### src/rtl/lcd_line_composer.sv
// Two-line, 16-column LCD text composer for clock/alarm/timer status.
// Inputs are snapshotted periodically; both lines are rebuilt from the snapshot one cycle later.
module lcd_line_composer #(
    parameter int MFREQ_KHZ = 1,
    parameter int SNAP_MS   = 100,
    parameter int BLINK_MS  = 500
) (
    input  logic         mclk,
    input  logic         rst_n,
    input  logic [7:0]   hr_bcd,
    input  logic [7:0]   min_bcd,
    input  logic [7:0]   sec_bcd,
    input  logic [7:0]   alarm_hr,
    input  logic [7:0]   alarm_min,
    input  logic         alarm_en,
    input  logic [7:0]   timer_min,
    input  logic [7:0]   timer_sec,
    input  logic         timer_run,
    input  logic [1:0]   mode,
    input  logic [1:0]   edit_field,
    output logic [127:0] LineA,
    output logic [127:0] LineB,
    output logic         frame_upd,
    output logic         bcd_err
);

    localparam int MS_W    = (MFREQ_KHZ > 1) ? $clog2(MFREQ_KHZ) : 1;
    localparam int SNAP_W  = (SNAP_MS > 1)   ? $clog2(SNAP_MS)   : 1;
    localparam int BLINK_W = (BLINK_MS > 1)  ? $clog2(BLINK_MS)  : 1;
    localparam logic [MS_W-1:0]    MS_LAST    = MS_W'(MFREQ_KHZ - 1);
    localparam logic [SNAP_W-1:0]  SNAP_LAST  = SNAP_W'(SNAP_MS - 1);
    localparam logic [BLINK_W-1:0] BLINK_LAST = BLINK_W'(BLINK_MS - 1);

    localparam logic [1:0] MODE_ALARM = 2'd1;
    localparam logic [1:0] MODE_TIMER = 2'd2;

    logic [MS_W-1:0]    ms_cnt_q;
    logic [SNAP_W-1:0]  snap_cnt_q;
    logic [BLINK_W-1:0] blink_cnt_q;
    logic               blink_phase_q;
    logic               compose_q;

    logic [7:0] sh_hr_q, sh_min_q, sh_sec_q, sh_ahr_q, sh_amin_q, sh_tmin_q, sh_tsec_q;
    logic       sh_aen_q, sh_trun_q;
    logic [1:0] sh_mode_q, sh_field_q;

    logic [127:0] line_a_q, line_b_q, line_a_d, line_b_d;
    logic         frame_upd_q, bcd_err_q, bcd_err_d;

    logic ms_tick, snap_wrap, blink_wrap, snap_ev;
    logic [7:0] a_col [16];
    logic [7:0] b_col [16];

    assign ms_tick    = (ms_cnt_q == MS_LAST);
    assign snap_wrap  = ms_tick && (snap_cnt_q == SNAP_LAST);
    assign blink_wrap = ms_tick && (blink_cnt_q == BLINK_LAST);
    assign snap_ev    = snap_wrap || blink_wrap;

    function automatic logic [7:0] dig(input logic [3:0] n);
        return (n > 4'd9) ? 8'h3F : {4'h3, n};
    endfunction

    function automatic logic bad(input logic [7:0] b);
        return (b[7:4] > 4'd9) || (b[3:0] > 4'd9);
    endfunction

    always_comb begin
        for (int i = 0; i < 16; i++) begin
            a_col[i] = 8'h20;
            b_col[i] = 8'h20;
        end
        bcd_err_d = bad(sh_ahr_q) || bad(sh_amin_q);
        case (sh_mode_q)
            MODE_ALARM: begin
                a_col[0] = "A"; a_col[1] = "L"; a_col[2] = "R"; a_col[3] = "M";
                a_col[6] = dig(sh_ahr_q[7:4]);  a_col[7]  = dig(sh_ahr_q[3:0]);
                a_col[8] = ":";
                a_col[9] = dig(sh_amin_q[7:4]); a_col[10] = dig(sh_amin_q[3:0]);
            end
            MODE_TIMER: begin
                a_col[0] = "T"; a_col[1] = "I"; a_col[2] = "M"; a_col[3] = "R";
                a_col[9]  = dig(sh_tmin_q[7:4]); a_col[10] = dig(sh_tmin_q[3:0]);
                a_col[11] = ":";
                a_col[12] = dig(sh_tsec_q[7:4]); a_col[13] = dig(sh_tsec_q[3:0]);
                a_col[15] = sh_trun_q ? 8'h01 : 8'h20;
                bcd_err_d = bcd_err_d || bad(sh_tmin_q) || bad(sh_tsec_q);
            end
            default: begin
                a_col[0] = "T"; a_col[1] = "I"; a_col[2] = "M"; a_col[3] = "E";
                a_col[6]  = dig(sh_hr_q[7:4]);  a_col[7]  = dig(sh_hr_q[3:0]);
                a_col[8]  = ":";
                a_col[9]  = dig(sh_min_q[7:4]); a_col[10] = dig(sh_min_q[3:0]);
                a_col[11] = ":";
                a_col[12] = dig(sh_sec_q[7:4]); a_col[13] = dig(sh_sec_q[3:0]);
                a_col[15] = sh_aen_q ? 8'h00 : 8'h20;
                bcd_err_d = bcd_err_d || bad(sh_hr_q) || bad(sh_min_q) || bad(sh_sec_q);
            end
        endcase
        // Blanking only overwrites with spaces, so fields absent in a mode stay untouched.
        if (blink_phase_q) begin
            case (sh_field_q)
                2'd1:    begin a_col[6]  = 8'h20; a_col[7]  = 8'h20; end
                2'd2:    begin a_col[9]  = 8'h20; a_col[10] = 8'h20; end
                2'd3:    begin a_col[12] = 8'h20; a_col[13] = 8'h20; end
                default: ;
            endcase
        end
        b_col[0] = "A"; b_col[1] = "L"; b_col[2] = "A"; b_col[3] = "R"; b_col[4] = "M";
        b_col[6]  = dig(sh_ahr_q[7:4]);  b_col[7]  = dig(sh_ahr_q[3:0]);
        b_col[8]  = ":";
        b_col[9]  = dig(sh_amin_q[7:4]); b_col[10] = dig(sh_amin_q[3:0]);
        b_col[12] = sh_aen_q ? 8'h20 : "O";
        b_col[13] = sh_aen_q ? "O"   : "F";
        b_col[14] = sh_aen_q ? "N"   : "F";
    end

    generate
        for (genvar gi = 0; gi < 16; gi++) begin : g_pack
            assign line_a_d[8*gi +: 8] = a_col[gi];
            assign line_b_d[8*gi +: 8] = b_col[gi];
        end
    endgenerate

    always_ff @(posedge mclk) begin
        if (!rst_n) begin
            ms_cnt_q      <= '0;
            snap_cnt_q    <= '0;
            blink_cnt_q   <= '0;
            blink_phase_q <= 1'b0;
            compose_q     <= 1'b0;
            sh_hr_q <= '0; sh_min_q <= '0; sh_sec_q <= '0;
            sh_ahr_q <= '0; sh_amin_q <= '0; sh_aen_q <= 1'b0;
            sh_tmin_q <= '0; sh_tsec_q <= '0; sh_trun_q <= 1'b0;
            sh_mode_q <= '0; sh_field_q <= '0;
            line_a_q    <= {16{8'h20}};
            line_b_q    <= {16{8'h20}};
            frame_upd_q <= 1'b0;
            bcd_err_q   <= 1'b0;
        end else begin
            ms_cnt_q <= ms_tick ? '0 : ms_cnt_q + 1'b1;
            if (ms_tick) begin
                snap_cnt_q  <= snap_wrap  ? '0 : snap_cnt_q + 1'b1;
                blink_cnt_q <= blink_wrap ? '0 : blink_cnt_q + 1'b1;
            end
            if (blink_wrap) begin
                blink_phase_q <= ~blink_phase_q;
            end
            if (snap_ev) begin
                sh_hr_q <= hr_bcd; sh_min_q <= min_bcd; sh_sec_q <= sec_bcd;
                sh_ahr_q <= alarm_hr; sh_amin_q <= alarm_min; sh_aen_q <= alarm_en;
                sh_tmin_q <= timer_min; sh_tsec_q <= timer_sec; sh_trun_q <= timer_run;
                sh_mode_q <= mode; sh_field_q <= edit_field;
            end
            compose_q   <= snap_ev;
            frame_upd_q <= 1'b0;
            if (compose_q) begin
                line_a_q    <= line_a_d;
                line_b_q    <= line_b_d;
                frame_upd_q <= (line_a_d != line_a_q) || (line_b_d != line_b_q);
                bcd_err_q   <= bcd_err_d;
            end
        end
    end

    assign LineA     = line_a_q;
    assign LineB     = line_b_q;
    assign frame_upd = frame_upd_q;
    assign bcd_err   = bcd_err_q;

endmodule

### config.mk
export PLATFORM = ihp-sg13g2
export DESIGN_NAME = lcd_line_composer
export DESIGN_NICKNAME = d
export VERILOG_FILES = /design/src/rtl/lcd_line_composer.sv
export SDC_FILE = /design/constraint.sdc
export NUM_CORES = 1
export LEC_CHECK = 0
export ABC_CLOCK_PERIOD_IN_PS = 1600
export BUFFER_PORTS_ARGS = -buffer_cell sg13g2_buf_2
export CAP_MARGIN = 20
export CORE_MARGIN = 20
export CORE_UTILIZATION = 30
export CTS_CLUSTER_SIZE = 8
export DETAILED_ROUTE_END_ITERATION = 12
export MAX_ROUTING_LAYER = Metal4
export PLACE_DENSITY = 0.5
export SYNTH_ARGS = -nofsm -noshare
export SYNTH_HDL_FRONTEND = slang
export SYNTH_SLANG_ARGS = --single-unit
### constraint.sdc
create_clock -name mclk -period 1.6 [get_ports mclk]
set_input_delay 0.32 -clock mclk [delete_from_list [all_inputs] [get_ports mclk]]
set_output_delay 0.32 -clock mclk [all_outputs]
set_load 0.05 [all_outputs]
# After elaboration in Yosys (flattened, before gate mapping)
# Index checks and enable logic that the tools add are counted.
# word_totals
out_inout_bits,258
ff_bits,265
inputBits,64
# classes
add_sub_neg,3
n_eq_ne,9
bitwise,2
n_reduce_logical,19
n_lt_le_gt_ge,14
mux,33
# op_table
op,n
$ne 104x104->1,1
$mux 16,6
$pmux 21 s2,2
$ne 77x78->1,1
$mux 4,16
$pmux 29 s2,1
$gt 4x4->1 const B,14
$pmux 12 s2,1
$logic_or 1x1->1,15
$mux 7,2
$mux 6,2
$pmux 6 s2,1
$add 9x1->9 const B,1
$eq 9x9->1 const B,1
$mux 9,1
$add 7x1->7 const B,1
$eq 7x7->1 const B,1
$eq 2x2->1 const B,3
$eq 2x1->1 const B,2
$reduce_and 2->1,2
$logic_and 1x1->1,2
$not 1->1,2
$pmux 1 s2,1
$add 1x1->1 const B,1

# Depth between registers and ports, before layout
# Gate-level depths: netlist (run 1).
# depth
depth_word,7
mapped_depth,10
depth_no_buf,7

# Least setup slack after synthesis (run 1)
# No wires, ideal clock.
# synth_path
path_kind,reg2reg
startpoint,register sh_mode_q[1]
endpoint,register frame_upd_q (netlist: frame_upd)
required_time_ns,1.474
synth_period_minus_slack_ns,1.350
t_arrival_ns,1.223
slack_ns,0.250
path_buffers,2
stages_incl_launch_ff,10
path_cell_list,dfrbpq_1 -> buf_16 -> nor2b_1 -> buf_2 -> and3_1 -> nor4_1 -> xnor2_1 -> nand4_1 -> nor4_2 -> a21oi_1
# synth_via
elab_chain_cells,6
# synth_lines
item,line_no,source
"start, declared",45,"logic [1:0] sh_mode_q, sh_field_q;"
"start signal, assigned",152,sh_mode_q <= mode; sh_field_q <= edit_field;
$eq 2x2->1 / $eq 2x1->1 (equally long branches),73,case (sh_mode_q)
$pmux 21 s2 / $pmux 12 s2 (equally long branches),73,
$mux 16,101,case (sh_field_q)
$mux 16,100,if (blink_phase_q) begin
$ne 104x104->1 *,159,frame_upd_q <= (line_a_d != line_a_q) || (line_b_d != line_b_q);
$logic_or 1x1->1 *,159,
"end signal, assigned",159,
"end, declared",48,"logic frame_upd_q, bcd_err_q, bcd_err_d;"
# Mark *: on every way between the ends. The rest lies on a longest branch, timed or not.
# A chain may end at the register's enable or synchronous reset.

# Worst setup path in the final report (run 1)
# layout_path
startpoint,register sh_amin_q[1]
endpoint,register frame_upd_q (netlist: frame_upd)
# layout_via
elab_chain_cells,7
# layout_lines
item,line_no,source
"start, declared",43,"logic [7:0] sh_hr_q, sh_min_q, sh_sec_q, sh_ahr_q, sh_amin_q, sh_tmin_q, sh_tsec_q;"
"start signal, assigned",150,sh_ahr_q <= alarm_hr; sh_amin_q <= alarm_min; sh_aen_q <= alarm_en;
$gt 4x4->1,60,"return (n > 4'd9) ? 8'h3F : {4'h3, n};"
$mux 4 *,60,
$pmux 12 s2,73,
$mux 16,101,
$mux 16,100,
$ne 104x104->1,159,
$logic_or 1x1->1 *,159,
# Marks and branches as above.

==> results of run 1 <==
[synth_stat cells, drive strengths merged]
master / number
xor2: 16
nor3: 16
and3: 6
buf: 285
nor2b: 17
and2: 18
tiehi: 1
nand3: 17
or3: 6
nand3b: 14
nand4: 16
tielo: 1
nor2: 63
and4: 4
dfrbpq: 137
inv: 25
xnor2: 26
nand2: 124
a21o: 14
or2: 4
a21oi: 126
nor4: 10
nand2b: 11
mux2: 24
o21ai: 116
a22oi: 19
a221oi: 10
[power groups by stage]
stage                     Clock (W)  Combinational, W  Sequential (W)
after floorplan                   0          0.000437         0.00468
after global placement            0          0.000448         0.00468
after detailed placement          0          0.000448         0.00468
after CTS                   0.00431          0.000449         0.00464
after global routing        0.00448          0.000505         0.00464
final                       0.00427          0.000471         0.00464
[worst max-delay path, delay by kind of cell, from the launching register on]
family                 cells  cell delay [ns]
AOI/OAI and AO/OA          3             0.54
buffers and inverters      1             0.16
DFF                        1             0.17
and+or+nand+nor            4             0.58
[cell families (layout without fill, tap and decap cells)]
group                  count (synthesis)  after routing  synth area share
other                                  2            273         0.0009273
buffers and inverters                310            405            0.1511
AND/OR/NAND/NOR                      326            326            0.1784
multiplexers                          24             24           0.02782
flip-flops                           137            137            0.4287
AO/OA/AOI/OAI                        285            285            0.1740
XOR/XNOR                              42             42           0.03894
[metal layers]
metal / share of wire / routed length, µm / vias up / global-route usage
Metal3: 0.48 / 21130 / 159 / 0.1376
Metal5: 0 / 0 / - / -
Metal4: 0.027 / 1202 / 0 / 0.0005353
Metal1: - / - / 4160 / -
Metal2: 0.49 / 21820 / 3586 / 0.1827
[final cells by class]
type | instances | area [µm²]
fill | 3306 | 30980
clock inverter | 9 | 48.99
clock buffer | 49 | 1504
multi-input combinational | 677 | 6608
sequential | 137 | 6713
tie | 273 | 1981
inverter | 25 | 137.9
timing repair buffer | 322 | 2879
[through the flow]
stage          instance area, µm²  power [W]  setup TNS, ns  std cells  utilization
5_1_grt                     19870   0.009630       -0.06522       1492       0.3908
3_5_place_dp                18210   0.005130       -0.01649       1434       0.3582
6_report                    19870   0.009384              0       1492       0.3908
3_3_place_gp                18210   0.005129       -0.07076       1434       0.3582
4_1_cts                     19810   0.009407              0       1492       0.3897
2_1_floorplan               17620   0.005118              0       1397            -
[what timing repair did]
item | 4_1_cts | 5_1_grt
pin swaps | 0 | 4
hold endpoints to repair | 0 | 0
gates resized for setup | 9 | 14
endpoints found under the setup margin | 9 | 44
[worst max path at each step]
stage | from | to | slack, ns | cells past startpoint
3_3_place_gp | sh_ahr_q[3] | frame_upd | -0.07 | 7
5_1_grt | sh_amin_q[2] | frame_upd | -0.06 | 8
4_1_cts | sh_mode_q[0] | frame_upd | 0.005 | 8
6_report | sh_amin_q[1] | frame_upd | 0.02 | 8
2_1_floorplan | sh_mode_q[1] | frame_upd | 0.25 | 9
3_5_place_dp | sh_ahr_q[3] | frame_upd | -0.02 | 7
==> reports/metrics.cfg, run 1 <==
[worst_setup_path]
endpoint_kind = register
critPathKind = register to register
r2r_cells = 8
r2r-end = frame_upd
start_kind = register
cp_cell_sequence = o21ai_1, buf_1, nand3_1, a22oi_1, and4_1, nand4_1, nor4_1, a21oi_1
cpPeakStageDelay_ns = 0.30
crit_fanout = 4
cp.arrival_ns = 1.83
r2r_slack_ns = 0.02
worstPathRequired_ns = 1.85
cpMaxStageDelayCell = o21ai_1
r2r-start = sh_amin_q[1]

[flow_run]
maxCapViolations = 0

[pwr]
p_int_w = 0.007674
ir_drop_mv = 22.66
sequentialPowerShare = 0.495
p_switching_w = 0.001708
power_density_nw_per_um2 = 472.2
power_frac_clock = 0.455
swShare = 0.1820
combPwrFrac = 0.050
p_leak_nw = 2018

[sta]
post-route-period-util = 0.9872
period_needed_ns = 1.580
fin_worst_skew_ns = 0.008429
hold_violations = 0
slew_headroom = 0.8470
setup_violations = 0
worst_pin_slew_ns = 0.3836
drv_fanout = 1
fin_ws_ns = 0.02049
rsz0062_at_grt = yes
hold_slack_ns = 0.1297
fmax_mhz = 633.1
finalMaxSlewViolations = 0

[synth]
syn_area_um2 = 15650
synthTopCellsByArea = dfrbpq_1, buf_1, a21oi_1
syn_area_per_cell_um2 = 13.90
synth_top_cell_by_area = dfrbpq_1
yosysUniqueCellTypes = 32
syn-instance-count = 1126
seq_area_frac_synth = 0.4287
synth_top_area_share = 0.4287
synth_seq_cells = 137
ys_warn_count = 1

[route]
dr.pass1.iters = 5
via_per_inst = 5.298
drt_iter0_drc = 387
ant_nets = 0
wirelength_um = 44160
dr_total_vias = 7905
drc = 0
wl_per_cell_um = 29.59

[cts]
cts_root_buf = buf_8
numCtsBuffers = 49
clock_sinks = 137
cts_hold_buffers = 0
cts.htree.levels = 5
path_clk_slew_ns = 0.03
cts_setup_buffers = 0
insertion_delay_ns = 0.38
clk_path_buf_depth = 3
cts_tree = built

[placed_design]
place_ws_ns = -0.01649
gp_congestion = 0.7272
numPortBuffers = 186
dp_hpwl_um = 37300

[run_status]
status = complete, but fails checks
violations = max-fanout violations

[cells_and_area]
nets = 1549
largest_register_ff_count = 35
n_antenna_cell = 0
final_cell_mix = buf_2, tiehi, dfrbpq_1, a21oi_1, nand2_1
layout-drive-gt1-share = 0.1870
area_growth_pct = 26.95
final_common_cell = buf_2

[floorplan]
initial_utilization = 0.3079
core_area_um2 = 50850
die_h_um = 268.4
fp.dieW_um = 268.4
tap_cells = 0
die_area_um2 = 72060
ios = 322
placementRows = 59

[grt]
overflow = 0
antenna_found_initial = 0
grt_usage = 0.1095
grt_pass1_vias = 8357
grt_max_degree = 17
grt_pass1_wl_um = 63730

[worst_hold_path]
hold_class = primary input to register
worstHoldPathCells = 3
hold_end = sh_sec_q[7]
min_from = sec_bcd[7]

No activity file was read; power rests on OpenSTA's default activity.
==> run 2, diff against run 1 <==
--- a/config.mk
+++ b/config.mk
@@ -14,4 +14,6 @@
 export DETAILED_ROUTE_END_ITERATION = 12
+export GPL_TIMING_DRIVEN = 0
 export MAX_ROUTING_LAYER = Metal4
 export PLACE_DENSITY = 0.5
+export SLEW_MARGIN = 5
 export SYNTH_ARGS = -nofsm -noshare
--- a/constraint.sdc
+++ b/constraint.sdc
@@ -3,2 +3,2 @@
 set_output_delay 0.32 -clock mclk [all_outputs]
-set_load 0.05 [all_outputs]
+set_load 0.01 [all_outputs]
==> run 2 against run 1 <==
  * The flow finishes with violations (max-fanout violations, negative setup slack)
  * Clock skew increased by 0.015 ns
  * Maximum frequency decreased by 5.3%
  * Global-route usage grew 2.0 points
==> reports/metrics.cfg, run 2 (synthesis results as in run 1) <==
[run_status]
status = complete, but fails checks  ; unchanged
violations = max-fanout violations, negative setup slack  ; was max-fanout violations

[placed_design]
gp_congestion = 0.7251  ; was 0.7272
place_ws_ns = -0.7172  ; was -0.01649 ns
dp_hpwl_um = 42990  ; was 37300 µm
placedCellCount = 1652  ; was 1434
numPortBuffers = 185  ; was 186

[pwr]
power_density_nw_per_um2 = 413.0  ; was 472.2 nW/µm²
p_leak_nw = 1882  ; was 2018 nW
ir_drop_mv = 7.309  ; was 22.66 mV

[sta]
fin_worst_skew_ns = 0.02374  ; was 0.008429 ns
setup_violations = 2  ; was 0
post-route-period-util = 1.042  ; was 0.9872
fmax_mhz = 599.7  ; was 633.1 MHz
period_needed_ns = 1.668  ; was 1.580 ns
worst_pin_slew_ns = 0.3624  ; was 0.3836 ns
drv_fanout = 1  ; unchanged
finalMaxSlewViolations = 0  ; unchanged
setup_tns_ns = -0.1267  ; was 0 ns
fin_ws_ns = -0.06757  ; was 0.02049 ns
slew_headroom = 0.8555  ; was 0.8470
rsz0062_at_grt = yes  ; unchanged
hold_violations = 0  ; unchanged

[floorplan]
ios = 322  ; unchanged
die_h_um = 268.4  ; unchanged
placementRows = 59  ; unchanged
die_area_um2 = 72060  ; unchanged
fp.dieW_um = 268.4  ; unchanged
core_area_um2 = 50850  ; unchanged
tap_cells = 0  ; unchanged
initial_utilization = 0.3079  ; unchanged

[grt]
grt_max_degree = 17  ; unchanged
grt_pass1_wl_um = 73480  ; was 63730 µm
antenna_found_initial = 0  ; unchanged
grt_usage = 0.1292  ; was 0.1095
grt_pass1_vias = 9091  ; was 8357
overflow = 0  ; unchanged

[route]
dr.pass1.iters = 4  ; was 5
wirelength_um = 52100  ; was 44160 µm
dr_total_vias = 8801  ; was 7905
wl_per_cell_um = 29.67  ; was 29.59 µm
drt_iter0_drc = 389  ; was 387
drc = 0  ; unchanged
via_per_inst = 5.012  ; was 5.298
ant_nets = 0  ; unchanged

[cts]
numCtsBuffers = 49  ; unchanged
clk_path_buf_depth = 3  ; unchanged
cts_tree = built  ; unchanged
cts_root_buf = buf_8  ; unchanged
insertion_delay_ns = 0.39  ; was 0.38 ns
cts.htree.levels = 5  ; unchanged
clock_sinks = 137  ; unchanged
cts_hold_buffers = 0  ; unchanged
path_clk_slew_ns = 0.03  ; about the same

[flow_run]
maxCapViolations = 0  ; unchanged

[cells_and_area]
final_common_cell = buf_1  ; was buf_2
n_antenna_cell = 0  ; unchanged
final_cell_mix = buf_1, buf_2, tiehi, dfrbpq_1  ; was buf_2, tiehi, dfrbpq_1, a21oi_1, nand2_1
nets = 1813  ; was 1549
largest_register_ff_count = 35  ; unchanged
layout-drive-gt1-share = 0.1970  ; was 0.1870
area_growth_pct = 43.12  ; was 26.95%
fin_cells = 1756  ; was 1492

[worst_setup_path]
crit_fanout = 8  ; was 4
r2r_slack_ns = -0.07  ; was 0.02 ns
worstPathRequired_ns = 1.85  ; about the same
start_kind = register  ; unchanged
cp.arrival_ns = 1.92  ; was 1.83 ns
critPathKind = register to register  ; unchanged
endpoint_kind = register  ; unchanged

[worst_hold_path]
hold_class = primary input to register  ; unchanged

-- run 2: what timing repair did --
item | in CTS | in global routing
setup buffers | 50 | 9
gates cloned | 0 | 0
setup endpoints to repair | 74 | 64
gates resized for setup | 84 | 41
pin swaps | 24 | 17
-- run 2: per-layer routing --
layer   global-route usage  routed length (µm)  up-vias
Metal5                   -                   0        -
Metal4            0.001844                1684        0
Metal3              0.1608               24700      180
Metal2              0.2165               25710     3922
Metal1                   -                   -     4699
-- run 2: area by class of cell --
type | count | area (µm²)
flip-flops and latches | 137 | 6715
fillers | 3250 | 28440
repair buffers | 306 | 3010
tie cells | 273 | 1981
clock buffers | 49 | 1504
plain buffers | 280 | 2295
inverters | 25 | 137.9
multi-input cells | 677 | 6711
clock inverters | 9 | 48.99
-- run 2: critical path, stage by stage (launching register included) --
cell      delay [ns]
dfrbpq_2        0.21
buf_16          0.09
buf_16          0.08
buf_16          0.08
or2_1           0.13
a221oi_1        0.26
nor4_2          0.07
buf_2           0.12
buf_1           0.08
buf_1           0.08
buf_1           0.07
buf_1           0.06
buf_1           0.07
buf_1           0.07
nand2_1         0.04
a21oi_2         0.06
-- run 2: worst paths after layout --
check / from / endpoint / depth (start not counted)
max: sh_mode_q[1] / LineA[80] / 15
min: timer_min[3] / sh_tmin_q[3] / 3
max reg2reg: sh_mode_q[1] / LineA[80] / 15
min reg2reg: sh_amin_q[0] / sh_amin_q[0] / 2
-- run 2: stage by stage --
stage	hold slack, ns	area (µm²)	power (W)	util
6_report	0.1267	22400	0.009253	0.4406
5_1_grt	0.05469	22400	0.009512	0.4406
4_1_cts	0.1016	22140	0.009255	0.4354
3_5_place_dp	0.2896	19810	0.004970	0.3895
3_3_place_gp	0.2860	19300	0.004958	0.3796
2_1_floorplan	0.2708	17620	0.004873	-
-- run 2: report_power, final --
part	internal (W)	total [W]	switching [W]
sequential	0.00464	0.00464	0.00000460
clock	0.00298	0.00429	0.00131
combinational	0.000108	0.000319	0.000211
total	0.00773	0.00925	0.00152
==> run 3, diff against run 2 <==
- CORE_UTILIZATION: 30 -> 34
- PLACE_DENSITY: 0.5 -> 0.56
==> run 3 against run 2 <==
  * Largest power group unchanged
  * Total power rose by 0.10%
  * Non-clock buffer count rose by 2
  * The run still ends with max-fanout violations, negative setup slack unresolved
  * Maximum frequency rose by 0.11%
  * Sequential share of layout area rose by 0.22 points
==> reports/metrics.cfg, run 3 (synthesis results as in run 1) <==
[run_status]
status = complete, but fails checks  ; unchanged
violations = max-fanout violations, negative setup slack  ; unchanged

[route]
drc = 0  ; unchanged
dr.pass1.iters = 5  ; was 4
dr_total_vias = 8965  ; was 8801
wl_per_cell_um = 28.32  ; was 29.67 µm
wirelength_um = 49790  ; was 52100 µm
drt-metal2-wl_um = 23870  ; was 25710 µm
drt_iter0_drc = 390  ; was 389
via_per_inst = 5.100  ; was 5.012
ant_nets = 0  ; unchanged
metal4WireLength_um = 2354  ; was 1684 µm
wl_metal3_um = 23570  ; was 24700 µm

[grt]
grt_usage = 0.1373  ; was 0.1292
antenna_found_initial = 0  ; unchanged
grt_max_degree = 17  ; unchanged
grt_pass1_wl_um = 71060  ; was 73480 µm
grt_pass1_vias = 9201  ; was 9091
overflow = 0  ; unchanged

[sta]
post-route-period-util = 1.041  ; was 1.042
fin_ws_ns = -0.06568  ; was -0.06757 ns
slew_headroom = 0.8631  ; was 0.8555
hold_violations = 0  ; unchanged
drv_fanout = 1  ; unchanged
fmax_mhz = 600.4  ; was 599.7 MHz
rsz0062_at_grt = yes  ; unchanged
period_needed_ns = 1.666  ; was 1.668 ns
worst_pin_slew_ns = 0.3433  ; was 0.3624 ns
finalMaxSlewViolations = 0  ; unchanged
fin_worst_skew_ns = 0.007973  ; was 0.02374 ns
setup_violations = 2  ; unchanged

[cts]
path_clk_slew_ns = 0.03  ; about the same
numCtsBuffers = 49  ; unchanged
cts.htree.levels = 5  ; unchanged
cts_hold_buffers = 0  ; unchanged
clk_path_buf_depth = 3  ; unchanged
insertion_delay_ns = 0.38  ; was 0.39 ns
clock_sinks = 137  ; unchanged
cts_root_buf = buf_8  ; unchanged
cts_tree = built  ; unchanged

[cells_and_area]
nets = 1815  ; was 1813
fin_area_um2 = 22240  ; was 22400 µm²
largest_register_ff_count = 35  ; unchanged
seqCellArea_um2 = 6713  ; was 6715 µm²
fin_cells = 1758  ; was 1756
area_growth_pct = 42.04  ; was 43.12%
n_fill_cell = 2803  ; was 3250
n_antenna_cell = 0  ; unchanged
layout-drive-gt1-share = 0.1854  ; was 0.1970
final_common_cell = buf_1  ; unchanged
final_cell_mix = buf_1, buf_2, tiehi, dfrbpq_1  ; unchanged
multi_input_area_um2 = 6661  ; was 6711 µm²

[placed_design]
numPortBuffers = 185  ; unchanged
placedCellCount = 1652  ; unchanged
dp_hpwl_um = 40910  ; was 42990 µm
gp_congestion = 0.7393  ; was 0.7251
dpl-instance-area_um2 = 19810  ; unchanged

[worst_setup_path]
cp.arrival_ns = 1.91  ; was 1.92 ns
endpoint_kind = register  ; unchanged
start_kind = register  ; unchanged
r2r_cells = 11  ; was 15
worstPathRequired_ns = 1.85  ; about the same
crit_fanout = 8  ; unchanged
critPathKind = register to register  ; unchanged

[floorplan]
initial_utilization = 0.3455  ; was 0.3079
fp.dieW_um = 254.6  ; was 268.4 µm
die_area_um2 = 64810  ; was 72060 µm²
die_h_um = 254.6  ; was 268.4 µm
ios = 322  ; unchanged
tap_cells = 0  ; unchanged
placementRows = 56  ; was 59
core_area_um2 = 45320  ; was 50850 µm²

[worst_hold_path]
hold_class = primary input to register  ; unchanged
worstHoldPathCells = 3  ; unchanged

[pwr]
ir_drop_mv = 11.95  ; was 7.309 mV
power_density_nw_per_um2 = 416.6  ; was 413.0 nW/µm²
p_leak_nw = 1545  ; was 1882 nW

[flow_run]
maxCapViolations = 0  ; unchanged

run 3: critical path, cell delays in order, from the launching register on:
cell      delay (ns)
dfrbpq_1        0.18
buf_8           0.08
buf_8           0.08
buf_8           0.08
nor2b_1         0.07
buf_4           0.10
and3_1          0.11
nor4_2          0.23
xnor2_1         0.16
nand4_1         0.17
nor4_2          0.17
a21oi_2         0.11
run 3: metal layers:
layer | share of wire | up-vias | GRT usage
Metal5 | 0 | - | -
Metal4 | 0.047 | 0 | 0.006893
Metal3 | 0.47 | 298 | 0.1704
Metal2 | 0.48 | 3969 | 0.2255
Metal1 | - | 4698 | -
run 3: layout make-up:
cell class                      instances  share of cell area
Timing Repair Buffer                  306              0.1308
Multi-Input combinational cell        677              0.2996
Sequential cell                       137              0.3019
Tie cell                              273             0.08911
Buffer                                282              0.1026
Clock buffer                           49             0.06765
Inverter                               25            0.006202
Clock inverter                          9            0.002203
run 3: worst paths after layout:
path                                    from            to  slack [ns]
worst min-delay path              min_bcd[7]   sh_min_q[7]        0.13
worst min register to register  sh_tmin_q[0]  sh_tmin_q[0]        0.29
worst max register to register  sh_mode_q[0]     frame_upd       -0.07
worst max-delay path            sh_mode_q[0]     frame_upd       -0.07
run 3: where the power goes:
part / switching (W) / internal (W) / total (W)
sequential: 0.00000457 / 0.00464 / 0.00464
clock: 0.00132 / 0.00298 / 0.00430
combinational: 0.000211 / 0.000108 / 0.000319
run 3: what timing repair did:
item                                    4_1_cts  5_1_grt
setup buffers                                40       13
endpoints found under the setup margin       72       70
pin swaps                                    26       19
gates resized for setup                      77       15
run 3: through the flow:
stage	util	power [W]	setup TNS, ns	setup WS (ns)	hold WS, ns
after floorplan	-	0.004873	0	0.2504	0.2708
after global placement	0.4259	0.004958	-0.1903	-0.1903	0.2850
after detailed placement	0.4371	0.004969	-26.81	-0.6822	0.2850
after CTS	0.4871	0.009262	-0.02570	-0.02570	0.1020
after global routing	0.4907	0.009511	-0.3593	-0.1217	0.09118
final	0.4907	0.009263	-0.09941	-0.06568	0.1276
